<file path="config.mk">
export PLATFORM = ihp-sg13g2
export DESIGN_NAME = hv_dac_sequencer
export DESIGN_NICKNAME = d
export VERILOG_FILES = /design/src/rtl/hv_dac_sequencer.sv
export SDC_FILE = /design/constraint.sdc
export NUM_CORES = 1
export LEC_CHECK = 0
export BUFFER_PORTS_ARGS = -buffer_cell sg13g2_buf_2
export CORE_MARGIN = 17
export CORE_UTILIZATION = 54
export CTS_BUF_LIST = sg13g2_buf_8 sg13g2_buf_16
export DETAILED_ROUTE_END_ITERATION = 12
export GPL_TIMING_DRIVEN = 0
export PLACE_DENSITY = 0.87
export SYNTH_ARGS = -nofsm -noshare
export SYNTH_HDL_FRONTEND = slang
export SYNTH_SLANG_ARGS = --single-unit
export TNS_END_PERCENT = 100
</file>
<file path="constraint.sdc">
create_clock -name dtc_clk -period 2.7 [get_ports dtc_clk]
set_input_delay 0 -clock dtc_clk [delete_from_list [all_inputs] [get_ports dtc_clk]]
set_output_delay 0 -clock dtc_clk [all_outputs]
set_load 0.005 [all_outputs]
</file>
<file path="src/rtl/hv_dac_sequencer.sv">
// Four-chip serial DAC sequencer: per-chip setpoint queue, round-robin framing,
// SPI-style serial shifting and an LDAC load pulse (automatic or on request).
module hv_dac_sequencer #(
   parameter int SCLK_DIV = 4,
   parameter int LDAC_W   = 8
) (
   input  logic        dtc_clk,
   input  logic        rst,
   input  logic        wr_en,
   input  logic [1:0]  wr_chip,
   input  logic [23:0] wr_word,
   input  logic        auto_ldac,
   input  logic        ldac_req,
   output logic [3:0]  pending,
   output logic        busy,
   output logic        frame_done,
   output logic        hv_dac_sclk,
   output logic        hv_dac_din,
   output logic [3:0]  hv_dac_sync_b,
   output logic        hv_dac_load_b
);

   typedef enum logic [2:0] {S_IDLE, S_SETUP, S_SHIFT, S_GAP, S_LOAD} state_t;

   state_t            r_state, w_state_n;
   logic [15:0]       r_cnt, w_cnt_n;
   logic [4:0]        r_bit, w_bit_n;
   logic              r_hi, w_hi_n;
   logic [23:0]       r_shreg, w_shreg_n;
   logic [3:0][23:0]  r_word;
   logic [3:0]        r_pending;
   logic [1:0]        r_last;
   logic              r_dirty, r_ldac;
   logic              r_sclk, r_din, r_load_b, r_busy, r_fd;
   logic [3:0]        r_sync_b, w_sync_n;
   logic              w_rr_hit, w_grant, w_fend, w_ldac_take, w_load_end;
   logic [1:0]        w_rr_idx, w_gnt_n;

   // Round-robin search starting one past the last granted chip.
   always_comb begin
      w_rr_hit = 1'b0;
      w_rr_idx = r_last;
      for (int k = 1; k <= 4; k++) begin
         if (!w_rr_hit && r_pending[r_last + 2'(k)]) begin
            w_rr_hit = 1'b1;
            w_rr_idx = r_last + 2'(k);
         end
      end
   end

   always_comb begin
      w_state_n   = r_state;
      w_cnt_n     = r_cnt + 16'd1;
      w_bit_n     = r_bit;
      w_hi_n      = r_hi;
      w_shreg_n   = r_shreg;
      w_grant     = 1'b0;
      w_fend      = 1'b0;
      w_ldac_take = 1'b0;
      w_load_end  = 1'b0;
      case (r_state)
         S_IDLE: begin
            w_cnt_n = '0;
            if (r_ldac) begin
               w_state_n   = S_LOAD;
               w_ldac_take = 1'b1;
            end else if (w_rr_hit) begin
               w_state_n = S_SETUP;
               w_grant   = 1'b1;
            end
         end
         S_SETUP: if (r_cnt == 16'(SCLK_DIV - 1)) begin
            w_state_n = S_SHIFT;
            w_cnt_n   = '0;
            w_hi_n    = 1'b0;
            w_bit_n   = 5'd23;
         end
         S_SHIFT: if (r_cnt == 16'(SCLK_DIV - 1)) begin
            w_cnt_n = '0;
            if (!r_hi) begin
               // Rising sclk: advance data so it is stable across the next fall.
               w_hi_n    = 1'b1;
               w_shreg_n = {r_shreg[22:0], 1'b0};
            end else begin
               w_hi_n = 1'b0;
               if (r_bit == 5'd0) begin
                  w_state_n = S_GAP;
                  w_fend    = 1'b1;
               end else begin
                  w_bit_n = r_bit - 5'd1;
               end
            end
         end
         S_GAP: if (r_cnt == 16'(SCLK_DIV - 1)) begin
            w_cnt_n = '0;
            if (w_rr_hit) begin
               w_state_n = S_SETUP;
               w_grant   = 1'b1;
            end else if (auto_ldac && r_dirty) begin
               w_state_n = S_LOAD;
            end else begin
               w_state_n = S_IDLE;
            end
         end
         S_LOAD: if (r_cnt == 16'(LDAC_W - 1)) begin
            w_state_n  = S_IDLE;
            w_cnt_n    = '0;
            w_load_end = 1'b1;
         end
         default: w_state_n = S_IDLE;
      endcase
      if (w_grant) w_shreg_n = r_word[w_rr_idx];
   end

   // Output values are decoded from the next state so every pin is a flop.
   always_comb begin
      w_gnt_n  = w_grant ? w_rr_idx : r_last;
      w_sync_n = 4'hF;
      if (w_state_n == S_SETUP || w_state_n == S_SHIFT) w_sync_n[w_gnt_n] = 1'b0;
   end

   always_ff @(posedge dtc_clk or posedge rst) begin
      if (rst) begin
         r_state   <= S_IDLE;
         r_cnt     <= '0;
         r_bit     <= '0;
         r_hi      <= 1'b1;
         r_shreg   <= '0;
         r_word    <= '0;
         r_pending <= '0;
         r_last    <= 2'd3;
         r_dirty   <= 1'b0;
         r_ldac    <= 1'b0;
         r_sclk    <= 1'b1;
         r_din     <= 1'b0;
         r_sync_b  <= 4'hF;
         r_load_b  <= 1'b1;
         r_busy    <= 1'b0;
         r_fd      <= 1'b0;
      end else begin
         r_state <= w_state_n;
         r_cnt   <= w_cnt_n;
         r_bit   <= w_bit_n;
         r_hi    <= w_hi_n;
         r_shreg <= w_shreg_n;
         if (w_grant) r_last <= w_rr_idx;
         // A same-cycle write to the granted chip re-arms it for another frame.
         for (int i = 0; i < 4; i++) begin
            if (wr_en && wr_chip == 2'(i)) begin
               r_pending[i] <= 1'b1;
               r_word[i]    <= wr_word;
            end else if (w_grant && w_rr_idx == 2'(i)) begin
               r_pending[i] <= 1'b0;
            end
         end
         if (w_fend)          r_dirty <= 1'b1;
         else if (w_load_end) r_dirty <= 1'b0;
         if (ldac_req)         r_ldac <= 1'b1;
         else if (w_ldac_take) r_ldac <= 1'b0;
         r_sclk   <= !(w_state_n == S_SHIFT && !w_hi_n);
         r_din    <= (w_state_n == S_SETUP || w_state_n == S_SHIFT) ? w_shreg_n[23] : 1'b0;
         r_sync_b <= w_sync_n;
         r_load_b <= (w_state_n != S_LOAD);
         r_busy   <= (w_state_n != S_IDLE);
         r_fd     <= w_fend;
      end
   end

   assign pending       = r_pending;
   assign busy          = r_busy;
   assign frame_done    = r_fd;
   assign hv_dac_sclk   = r_sclk;
   assign hv_dac_din    = r_din;
   assign hv_dac_sync_b = r_sync_b;
   assign hv_dac_load_b = r_load_b;

endmodule

</file>
==> results of run 1 <==
-- flip-flops by register name, summed over array words and instances (netlist names), 2 cells and up --
register and count:
r_shreg 24, pending 4, r_bit 5, r_word 96, r_state 3, r_cnt 16
hv_dac_sync_b 4, r_last 2
-- layer usage --
| metal | vias to the layer above | routed length, µm | track usage |
|---|---|---|---|
| Metal5 | - | 4 | 0 |
| Metal4 | 2 | 1080 | 0.00389 |
| Metal3 | 169 | 9240 | 0.124 |
| Metal2 | 2472 | 14000 | 0.249 |
| Metal1 | 2598 | - | - |
-- final timing paths --
path                                               from                 endpoint  slack (ns)  cells past startpoint
worst max-delay path                r_last[1]$_DFF_PP1_   pending[3]$_DFFE_PP0P_        0.48                     13
worst min-delay path                                rst      r_cnt[15]$_DFF_PP0_        0.02                      3
worst max register to register      r_last[1]$_DFF_PP1_   pending[3]$_DFFE_PP0P_        0.48                     13
worst min register to register  r_shreg[22]$_DFFE_PP0P_  r_shreg[22]$_DFFE_PP0P_        0.30                      2
max in group asynchronous                           rst   pending[3]$_DFFE_PP0P_        1.92                      6
min in group dtc_clk                         wr_chip[1]   r_word[67]$_DFFE_PP0P_        0.12                      4
-- synth_stat cells --
cell | count | area share
nor2_1 | 29 | 0.016
buf_4 | 9 | 0.0097
nand3b_1 | 1 | 0.00095
nor3_1 | 11 | 0.0074
a21o_1 | 5 | 0.0047
nor4_1 | 5 | 0.0041
nand4_1 | 5 | 0.0041
nand2b_1 | 9 | 0.0061
buf_2 | 9 | 0.0061
xnor2_1 | 6 | 0.0065
xor2_1 | 7 | 0.0076
a21oi_1 | 12 | 0.0081
buf_1 | 22 | 0.012
o21ai_1 | 17 | 0.012
nand2_1 | 69 | 0.037
nand3_1 | 11 | 0.0074
mux4_1 | 23 | 0.065
inv_1 | 22 | 0.0089
a221oi_1 | 2 | 0.0022
and2_1 | 6 | 0.0041
mux2_1 | 97 | 0.13
nor4_2 | 3 | 0.0049
and3_1 | 1 | 0.00095
or4_1 | 1 | 0.0011
buf_8 | 1 | 0.0018
dfrbpq_1 | 162 | 0.59
nor3_2 | 1 | 0.0012
or3_1 | 6 | 0.0057
nand2b_2 | 1 | 0.0011
nor2b_1 | 8 | 0.0054
a22oi_1 | 25 | 0.020
and4_1 | 2 | 0.0022
or2_1 | 4 | 0.0027
-- critical path: cells and delay by family, from the launching register on --
family | cells | cell delay [ns]
buf+inv | 7 | 1.31
simple gates | 5 | 0.53
flops | 1 | 0.17
compound gates | 1 | 0.08
-- timing repair --
item,in CTS,in global routing
setup buffers,0,0
hold buffers,26,0
endpoints found under the hold margin,99,0
-- per-stage QoR --
stage / hold WS [ns] / setup WS, ns / cell area, µm²
floorplan: 0.0956 / 1.09 / 13400
global placement: 0.163 / 0.585 / 13800
detailed placement: 0.161 / 0.550 / 14200
CTS: 0.00986 / 0.500 / 16100
global route: 0.00962 / 0.307 / 16100
finish: 0.0198 / 0.483 / 16100
-- cell families (layout without fill, tap and decap cells) --
logic type             Yosys count  after routing  synth area share
flip-flops                     162            162             0.592
XOR/XNOR                        13             13            0.0141
AO/OA/AOI/OAI                   61             61            0.0467
AND/OR/NAND/NOR                173            173             0.112
buffers and inverters           63            235            0.0384
multiplexers                   120            120             0.197
-- cell type report --
class,count,area (µm²)
Fill cell,994,8210
Multi-Input combinational cell,367,4960
Sequential cell,162,7940
Clock buffer,49,1500
Clock inverter,2,10.9
Timing Repair Buffer,121,1190
Inverter,22,122
Buffer,41,396
-- report_power, final --
group	internal (µW)	total, µW	switching (µW)
sequential	3810	3980	171
clock	1760	2540	785
combinational	974	1690	719
==> flow_metrics.py, run 1 <==
metrics = {
    "synth": {
        "syn_inst": 592,
        "ys_seq_elements": 162,
        "synth_cell_type_count": 33,
        "ys_seq_area_frac": 0.592,
        "syn_nets": 623,
        "yosys_warnings": 1,
        "avgSynthCellArea_um2": 22.7,
        "syn-cell-area_um2": 13400,
    },
    "floorplanning": {
        "fp.coreArea_um2": 24300,
        "rows": 41,
        "io_pins": 44,
        "die_h_um": 192,
        "dieWidth_um": 192,
        "initial_core_util": 0.551,
        "die_area_um2": 36700,
        "taps": 0,
    },
    "global_route": {
        "grt_max_degree": 17,
        "grt_pass1_wl_um": 38300,
        "grt_antenna_before_repair": 0,
        "grt-ovfl-total": 0,
        "grt_pass1_vias": 5387,
        "grt_usage": 0.0905,
    },
    "route": {
        "viasPerCell": 6.86,
        "drtPass1Iterations": 4,
        "route.vias.total": 5241,
        "ant_nets": 0,
        "initialDrtViolationCount": 383,
        "drt-total-wl_um": 24300,
        "avgRoutedWirePerCell_um": 31.9,
        "drc": 0,
    },
    "clock_tree": {
        "cts_sinks": 162,
        "cts_tree": "done",
        "clock_latency_ns": 0.36,
        "cts.clk_slew.worst_paths_ns": 0.03,
        "cts_buffer_depth": 3,
        "cts_htree_levels": 5,
        "cts_resized": 0,
        "numCtsBuffers": 49,
        "cts_root_buf": "buf_8",
    },
    "run": {
        "drv_cap": 0,
    },
    "run_status": {
        "status": "finished with violations",
        "violations": "fanout limit",
    },
    "critical_path": {
        "worst_path_max_delay_cell": "buf_1",
        "critPathRequiredTime_ns": 2.93,
        "crit_top_cell": "buf_1",
        "critPathMaxFanout": 8,
        "critPathKind": "flop to flop",
        "worstPathCellList": "buf_2, buf_1, nor2b_1, o21ai_1, nand3_1, buf_1, buf_4, buf_1, buf_2, buf_1, nand3_1, nand2_1, nand2_1",
        "worstPathArrival_ns": 2.44,
        "max_stage_delay_ns": 0.39,
        "end_kind": "flop",
        "cp-start-kind": "flop",
    },
    "cells_and_area": {
        "nNetsFinal": 795,
        "final_cells": 764,
        "final_util": 0.663,
        "drive_above_1_share": 0.153,
        "final_common_cell": "dfrbpq_1",
        "syn_to_final_growth_pct": 20.2,
        "insertedDiodeCount": 0,
        "final_cell_mix": "dfrbpq_1 (162), mux2_1 (97), buf_1 (74)",
    },
    "sta": {
        "fin_crit_sh": 0.821,
        "final.setup.tns_ns": 0,
        "layout_min_cycle_time_ns": 2.22,
        "rsz0062_at_grt": "false",
        "max_freq_mhz": 451,
        "clock_skew_ns": 0.00578,
        "drv_fanout": 1,
        "setup_viol": 0,
        "relSlewSlack": 0.807,
        "worst_pin_slew_ns": 0.485,
        "drv_slew": 0,
        "hold_violations": 0,
    },
    "placement": {
        "gp_routability_congestion": 0.472,
        "hpwl_um": 17000,
        "io_buffers": 43,
        "placedCellCount": 687,
    },
    "pwr": {
        "p_leak_uw": 0.664,
        "p_per_area_nw_per_um2": 509,
        "max-vdd-ir-drop_mv": 8.76,
        "p_total_uw": 8210,
    },
    "min_path": {
        "hp-class": "input port to asynchronous set/reset pin",
    },
}
No activity file was read; power rests on OpenSTA's default activity.
==> inputs of run 2 (changes only) <==
--- a/config.mk
+++ b/config.mk
@@ -5,13 +5,14 @@
 export SDC_FILE = /design/constraint.sdc
 export NUM_CORES = 1
 export LEC_CHECK = 0
+export ABC_AREA = 1
 export BUFFER_PORTS_ARGS = -buffer_cell sg13g2_buf_2
 export CORE_MARGIN = 17
-export CORE_UTILIZATION = 54
+export CORE_UTILIZATION = 55
 export CTS_BUF_LIST = sg13g2_buf_8 sg13g2_buf_16
 export DETAILED_ROUTE_END_ITERATION = 12
 export GPL_TIMING_DRIVEN = 0
-export PLACE_DENSITY = 0.87
+export PLACE_DENSITY = 0.85
 export SYNTH_ARGS = -nofsm -noshare
 export SYNTH_HDL_FRONTEND = slang
 export SYNTH_SLANG_ARGS = --single-unit
==> constraint.sdc (replaced) <==
create_clock -name dtc_clk -period 2.2 [get_ports dtc_clk]
set_input_delay 0 -clock dtc_clk [delete_from_list [all_inputs] [get_ports dtc_clk]]
set_output_delay 0 -clock dtc_clk [all_outputs]
set_load 0.005 [all_outputs]
==> run 2 against run 1 <==
Net effect:
- the run still ends with fanout limit unresolved
- sequential share of layout area is 2.6 points lower
- non-clock buffer count is 19 higher
- first-iteration DRC count is 17% higher
- sequential cell count stayed put
- critical endpoint is now r_shreg[17]$_DFFE_PP0P_
- largest power group unchanged
- highest routed layer is now Metal4
==> flow_metrics.py, run 2 <==
metrics = {
    "run_status": {
        "status": "finished with violations",
        "violations": "fanout limit",
    },
    "synth": {
        "yosys-top-cells-area": "dfrbpq_1 (56%), nand2_1 (8.6%), o21ai_1 (7.3%)",
        "muxShareOfSynthArea": 0,
        "ys.flop_type": "dfrbpq_1",
        "synth_top_area_share": 0.563,
        "synth-simple-area-share": 0.232,
        "ys_seq_elements": 162,
        "yosys-top-cells-count": "nand2_1 (167), dfrbpq_1 (162), o21ai_1 (114), inv_1 (69), nand2_2 (55)",
        "avgSynthCellArea_um2": 16.5,
        "syn_inst": 857,
        "synth_area_leader_cell": "dfrbpq_1",
        "syn-cell-area_um2": 14100,
        "synth_comb_area_leader": "simple AND/OR/NAND/NOR gates",
        "synth_most_common_cell": "nand2_1",
        "synth_compound_area_frac": 0.137,
        "synthXorXnorAreaFrac": 0.00412,
        "syn_nets": 888,
        "yosys_warnings": 1,
        "synth_cell_type_count": 30,
        "ys_seq_area_frac": 0.563,
    },
    "cells_and_area": {
        "insertedDiodeCount": 0,
        "top_register": "r_word",
        "drive_above_1_share": 0.217,
        "largest_register_ffs": 96,
        "num-fill-cells": 1070,
        "final_cell_mix": "nand2_1 (164), dfrbpq_1 (161), o21ai_1 (114)",
        "stdcell_area_um2": 17000,
        "final_common_cell": "nand2_1",
        "nNetsFinal": 1080,
        "final_cells": 1049,
        "largestRegisters": "r_word: 96 flops, r_shreg: 24 flops, r_cnt: 16 flops",
        "syn_to_final_growth_pct": 20.7,
    },
    "critical_path": {
        "worstPathArrival_ns": 2.36,
        "endpoint": "r_shreg[17]$_DFFE_PP0P_",
        "r2r_slack_ns": 0.1,
        "critPathKind": "flop to flop",
        "cp.depth": 17,
        "crit_buf_inv": 5,
        "reg2reg_from": "r_last[0]$_DFF_PP1_",
        "crit_top_cell": "nand2_2",
        "worst_path_max_delay_cell": "buf_1",
        "critPathMaxFanout": 8,
        "cp-start-kind": "flop",
        "critPathRequiredTime_ns": 2.45,
        "r2r-end": "r_shreg[17]$_DFFE_PP0P_",
        "cp-startpoint": "r_last[0]$_DFF_PP1_",
        "end_kind": "flop",
        "worstPathCellList": "buf_16, buf_2, nor2_2, nor3_1, nand3_1, nand2_1, inv_1, nand2_1, nand2_2, nand2_2, buf_8, buf_1, nor2b_2, a21oi_2, nand2_2, nand2_2, nand2_2",
        "cpLargestDelayFamily": "simple AND/OR/NAND/NOR gates",
        "max_stage_delay_ns": 0.28,
        "reg2reg_depth": 17,
    },
    "floorplanning": {
        "io_pins": 44,
        "taps": 0,
        "dieWidth_um": 194,
        "die_area_um2": 37700,
        "initial_core_util": 0.569,
        "fp.coreArea_um2": 24800,
        "rows": 41,
        "die_h_um": 194,
    },
    "global_route": {
        "grt_usage": 0.103,
        "grt_antenna_before_repair": 0,
        "grt_pass1_wl_um": 43900,
        "grt_max_degree": 17,
        "grt-ovfl-total": 0,
        "grt_pass1_vias": 6455,
    },
    "sta": {
        "worst_pin_slew_ns": 0.408,
        "setup_viol": 0,
        "max_freq_mhz": 476,
        "hold_violations": 0,
        "drv_fanout": 1,
        "drv_slew": 0,
        "fin_crit_sh": 0.955,
        "final.setup.tns_ns": 0,
        "clock_skew_ns": 0.0154,
        "relSlewSlack": 0.837,
        "layout_min_cycle_time_ns": 2.10,
    },
    "route": {
        "avgRoutedWirePerCell_um": 26.8,
        "drt-total-wl_um": 28100,
        "route.vias.total": 6633,
        "viasPerCell": 6.32,
        "drc": 0,
        "ant_nets": 0,
        "drtPass1Iterations": 5,
        "initialDrtViolationCount": 449,
    },
    "min_path": {
        "hp-class": "input port to flop",
    },
    "placement": {
        "io_buffers": 43,
        "placedInstanceArea_um2": 15000,
        "gp_routability_congestion": 0.483,
        "hpwl_um": 20000,
        "placedCellCount": 967,
    },
    "clock_tree": {
        "cts_tree": "done",
        "cts_root_buf": "buf_8",
        "clock_latency_ns": 0.38,
        "cts_htree_levels": 5,
        "cts_buffer_depth": 3,
        "cts_sinks": 162,
        "numCtsBuffers": 49,
        "cts.clk_slew.worst_paths_ns": 0.03,
    },
    "run": {
        "drv_cap": 0,
    },
    "pwr": {
        "p_per_area_nw_per_um2": 742,
        "max-vdd-ir-drop_mv": 11.2,
        "p_leak_uw": 0.633,
        "p_total_uw": 12600,
    },
}
## run 2: metal layers
layer	wire length, µm	global-route usage	part of all wire
Metal3	11500	0.148	0.41
Metal2	14900	0.271	0.53
Metal5	0	0	0
Metal4	1720	0.00473	0.061
## run 2: timing repair
action                                  in CTS  in global routing
gates resized for setup                      3                 10
endpoints found under the hold margin       99                  0
pin swaps                                    1                  3
endpoints found under the setup margin      20                 21
hold buffers                                27                  0
setup buffers                                2                  2
## run 2: how the worst min path moves through the flow
stage,startpoint,to,slack [ns],cells past startpoint
after floorplan,ldac_req,r_ldac$_DFFE_PP0P_,0.1,1
after global placement,ldac_req,r_ldac$_DFFE_PP0P_,0.18,2
after detailed placement,ldac_req,r_ldac$_DFFE_PP0P_,0.18,2
after CTS,wr_chip[1],r_word[43]$_DFFE_PP0P_,0.02,5
after global routing,rst,r_word[59]$_DFFE_PP0P_,0.05,3
final,wr_chip[1],r_word[43]$_DFFE_PP0P_,0.04,5
## run 2: area by class of cell
| class | count | area (µm²) | area share |
|---|---|---|---|
| inverters | 77 | 446 | 0.0262 |
| clock inverters | 2 | 10.9 | 0.000640 |
| multi-input cells | 578 | 5260 | 0.309 |
| plain buffers | 40 | 470 | 0.0276 |
| flip-flops and latches | 162 | 7940 | 0.467 |
| repair buffers | 141 | 1380 | 0.0813 |
| clock buffers | 49 | 1500 | 0.0884 |
## run 2: worst min-delay path, delay by kind of cell
kind	cells	cell delay (ns)
AOI/OAI and AO/OA	1	0.06
buffers and inverters	2	0.19
and+or+nand+nor	2	0.13
## run 2: report_power, final
part / switching, µW / internal (µW)
Combinational: 2810 / 1620
Sequential: 231 / 4820
Clock: 986 / 2160
Total: 4030 / 8600
## run 2: logic make-up (layout without fill, tap and decap cells)
group,after synthesis,count (layout)
compound gates,195,195
xor+xnor,4,4
buf+inv,117,309
flops,162,162
simple gates,379,379
## run 2: through the flow
step / util / hold slack (ns) / setup slack, ns
floorplan: - / 0.0974 / 0.588
global placement: 0.585 / 0.177 / 0.0720
detailed placement: 0.605 / 0.182 / -0.156
CTS: 0.684 / 0.0201 / 0.0136
global route: 0.687 / 0.0452 / -0.0126
finish: 0.687 / 0.0404 / 0.0992
==> inputs of run 3 (changes only) <==
--- a/config.mk
+++ b/config.mk
@@ -13,6 +13,7 @@
 export DETAILED_ROUTE_END_ITERATION = 12
 export GPL_TIMING_DRIVEN = 0
 export PLACE_DENSITY = 0.85
+export REMOVE_ABC_BUFFERS = 1
 export SYNTH_ARGS = -nofsm -noshare
 export SYNTH_HDL_FRONTEND = slang
 export SYNTH_SLANG_ARGS = --single-unit
==> run 3 against run 2 <==
Net effect:
- the run still ends with fanout limit unresolved
- via count is 3.5% lower
- combinational power decreased by 13%
- sequential share of layout area is 0.70 points higher
- maximum frequency rose by 2.7%
- clock skew fell by 0.0064 ns
- worst setup slack gained 0.056 ns
- routed wire length fell by 7.8%
- critical endpoint is now r_shreg[6]$_DFFE_PP0P_
- largest cell class unchanged
==> flow_metrics.py, run 3 (synthesis results as in run 2) <==
metrics = {
    "critical_path": {
        "reg2reg_depth": 18,
        "critPathRequiredTime_ns": 2.44,
        "cp.depth": 18,
        "worstPathCellList": "buf_4, inv_4, nand2_1, nand2_1, nand2_1, nand2_2, a21oi_2, nand3b_1, nand2_2, buf_4, inv_4, buf_1, buf_4, nor2_2, buf_4, buf_4, a22oi_1, nand2_1",
        "r2r_slack_ns": 0.15,
        "cpLargestDelayFamily": "buffers and inverters",
        "worstPathArrival_ns": 2.28,
        "crit_top_cell": "buf_4",
        "max_stage_delay_ns": 0.18,
        "critPathMaxFanout": 8,
        "worst_path_max_delay_cell": "dfrbpq_1",
        "crit_buf_inv": 8,
        "cp-start-kind": "flop",
        "r2r-end": "r_shreg[6]$_DFFE_PP0P_",
        "reg2reg_from": "r_last[0]$_DFF_PP1_",
        "end_kind": "flop",
        "critPathKind": "flop to flop",
    },
    "cells_and_area": {
        "final_common_cell": "nand2_1",
        "syn_to_final_growth_pct": 18.8,
        "largestRegisters": "r_word: 96 flops, r_shreg: 24 flops, r_cnt: 16 flops",
        "insertedDiodeCount": 0,
        "num-fill-cells": 1124,
        "largest_register_ffs": 96,
        "final_cell_mix": "nand2_1 (166), dfrbpq_1 (162), o21ai_1 (114)",
        "stdcell_area_um2": 16800,
        "top_register": "r_word",
        "final_util": 0.676,
        "nNetsFinal": 1070,
        "drive_above_1_share": 0.204,
    },
    "global_route": {
        "grt_pass1_wl_um": 41900,
        "grt-ovfl-total": 0,
        "grt_antenna_before_repair": 0,
        "grt_pass1_vias": 6399,
        "grt_usage": 0.0947,
        "grt_max_degree": 17,
    },
    "route": {
        "ant_nets": 0,
        "initialDrtViolationCount": 396,
        "viasPerCell": 6.16,
        "drc": 0,
        "drtPass1Iterations": 5,
        "drt-total-wl_um": 25900,
        "avgRoutedWirePerCell_um": 24.9,
        "route.vias.total": 6402,
    },
    "sta": {
        "drv_slew": 0,
        "max_freq_mhz": 489,
        "fin_crit_sh": 0.930,
        "fin_ws_ns": 0.155,
        "relSlewSlack": 0.884,
        "clock_skew_ns": 0.00894,
        "setup_viol": 0,
        "hold_violations": 0,
        "worst_pin_slew_ns": 0.292,
        "layout_min_cycle_time_ns": 2.05,
        "drv_fanout": 1,
    },
    "floorplanning": {
        "taps": 0,
        "fp.coreArea_um2": 24800,
        "initial_core_util": 0.569,
        "die_h_um": 194,
        "dieWidth_um": 194,
        "rows": 41,
        "io_pins": 44,
        "die_area_um2": 37700,
    },
    "placement": {
        "placedInstanceArea_um2": 14700,
        "place_ws_ns": -0.325,
        "gp_routability_congestion": 0.476,
        "io_buffers": 43,
        "hpwl_um": 18400,
    },
    "clock_tree": {
        "cts.clk_slew.worst_paths_ns": 0.03,
        "cts_htree_levels": 5,
        "cts_root_buf": "buf_8",
        "numCtsBuffers": 49,
        "cts_buffer_depth": 3,
        "clock_latency_ns": 0.37,
        "cts_sinks": 162,
        "cts_tree": "done",
    },
    "min_path": {
        "whs_path_depth": 4,
        "hp-class": "input port to flop",
        "hold_end": "r_word[30]$_DFFE_PP0P_",
        "hold_start": "wr_chip[0]",
    },
    "pwr": {
        "max-vdd-ir-drop_mv": 36.4,
        "p_leak_uw": 0.636,
        "p_per_area_nw_per_um2": 718,
    },
    "run_status": {
        "status": "finished with violations",
        "violations": "fanout limit",
    },
    "run": {
        "drv_cap": 0,
    },
}
==> run 3: worst register-to-register path: stages (launching register included) <==
cell	delay, ns
dfrbpq_1	0.18
buf_4	0.12
inv_4	0.04
nand2_1	0.03
nand2_1	0.07
nand2_1	0.08
nand2_2	0.09
a21oi_2	0.10
nand3b_1	0.16
nand2_2	0.10
buf_4	0.14
inv_4	0.03
buf_1	0.12
buf_4	0.13
nor2_2	0.08
buf_4	0.14
buf_4	0.12
a22oi_1	0.09
nand2_1	0.08
==> run 3: how the worst max path moves through the flow <==
stage / from / end
2_1_floorplan: rst / busy$_DFF_PP0_
3_3_place_gp: rst / r_word[49]$_DFFE_PP0P_
3_5_place_dp: r_last[0]$_DFF_PP1_ / r_shreg[10]$_DFFE_PP0P_
4_1_cts: r_last[0]$_DFF_PP1_ / r_shreg[6]$_DFFE_PP0P_
5_1_grt: r_last[0]$_DFF_PP1_ / r_shreg[6]$_DFFE_PP0P_
6_report: r_last[0]$_DFF_PP1_ / r_shreg[6]$_DFFE_PP0P_
==> run 3: power breakdown <==
group	switching, µW	internal, µW
Clock	964	2160
Sequential	229	4820
Combinational	2560	1300
==> run 3: stage by stage <==
step                      total power [µW]  TNS, ns  std cells  hold slack [ns]
after global routing                 12600  -0.0162       1039           0.0484
after CTS                            11900        0       1032           0.0265
final                                12000        0       1039           0.0400
after detailed placement              8700    -5.69        955            0.169
after global placement                8320  -279.03        860            0.163
after floorplan                       7480  -123.81        817           0.0974
==> run 3: routing by layer <==
layer,wire (µm),GRT usage
Metal2,13800,0.245
Metal3,10600,0.141
Metal4,1430,0.00390
Metal5,9,0
==> run 3: area by class of cell <==
class | count | area, µm² | share of cell area
sequential | 162 | 7940 | 0.474
multi-input combinational | 578 | 5250 | 0.314
timing repair buffer | 171 | 1610 | 0.0959
clock buffer | 49 | 1500 | 0.0898
inverter | 77 | 445 | 0.0265
clock inverter | 2 | 10.9 | 0.000650
==> run 3: timing repair <==
action                                  in CTS  in global routing
pin swaps                                    1                  3
gates resized for setup                      8                 10
hold buffers                                26                  0
endpoints found under the hold margin      100                  0
endpoints found under the setup margin      26                 20
setup buffers                                1                  7
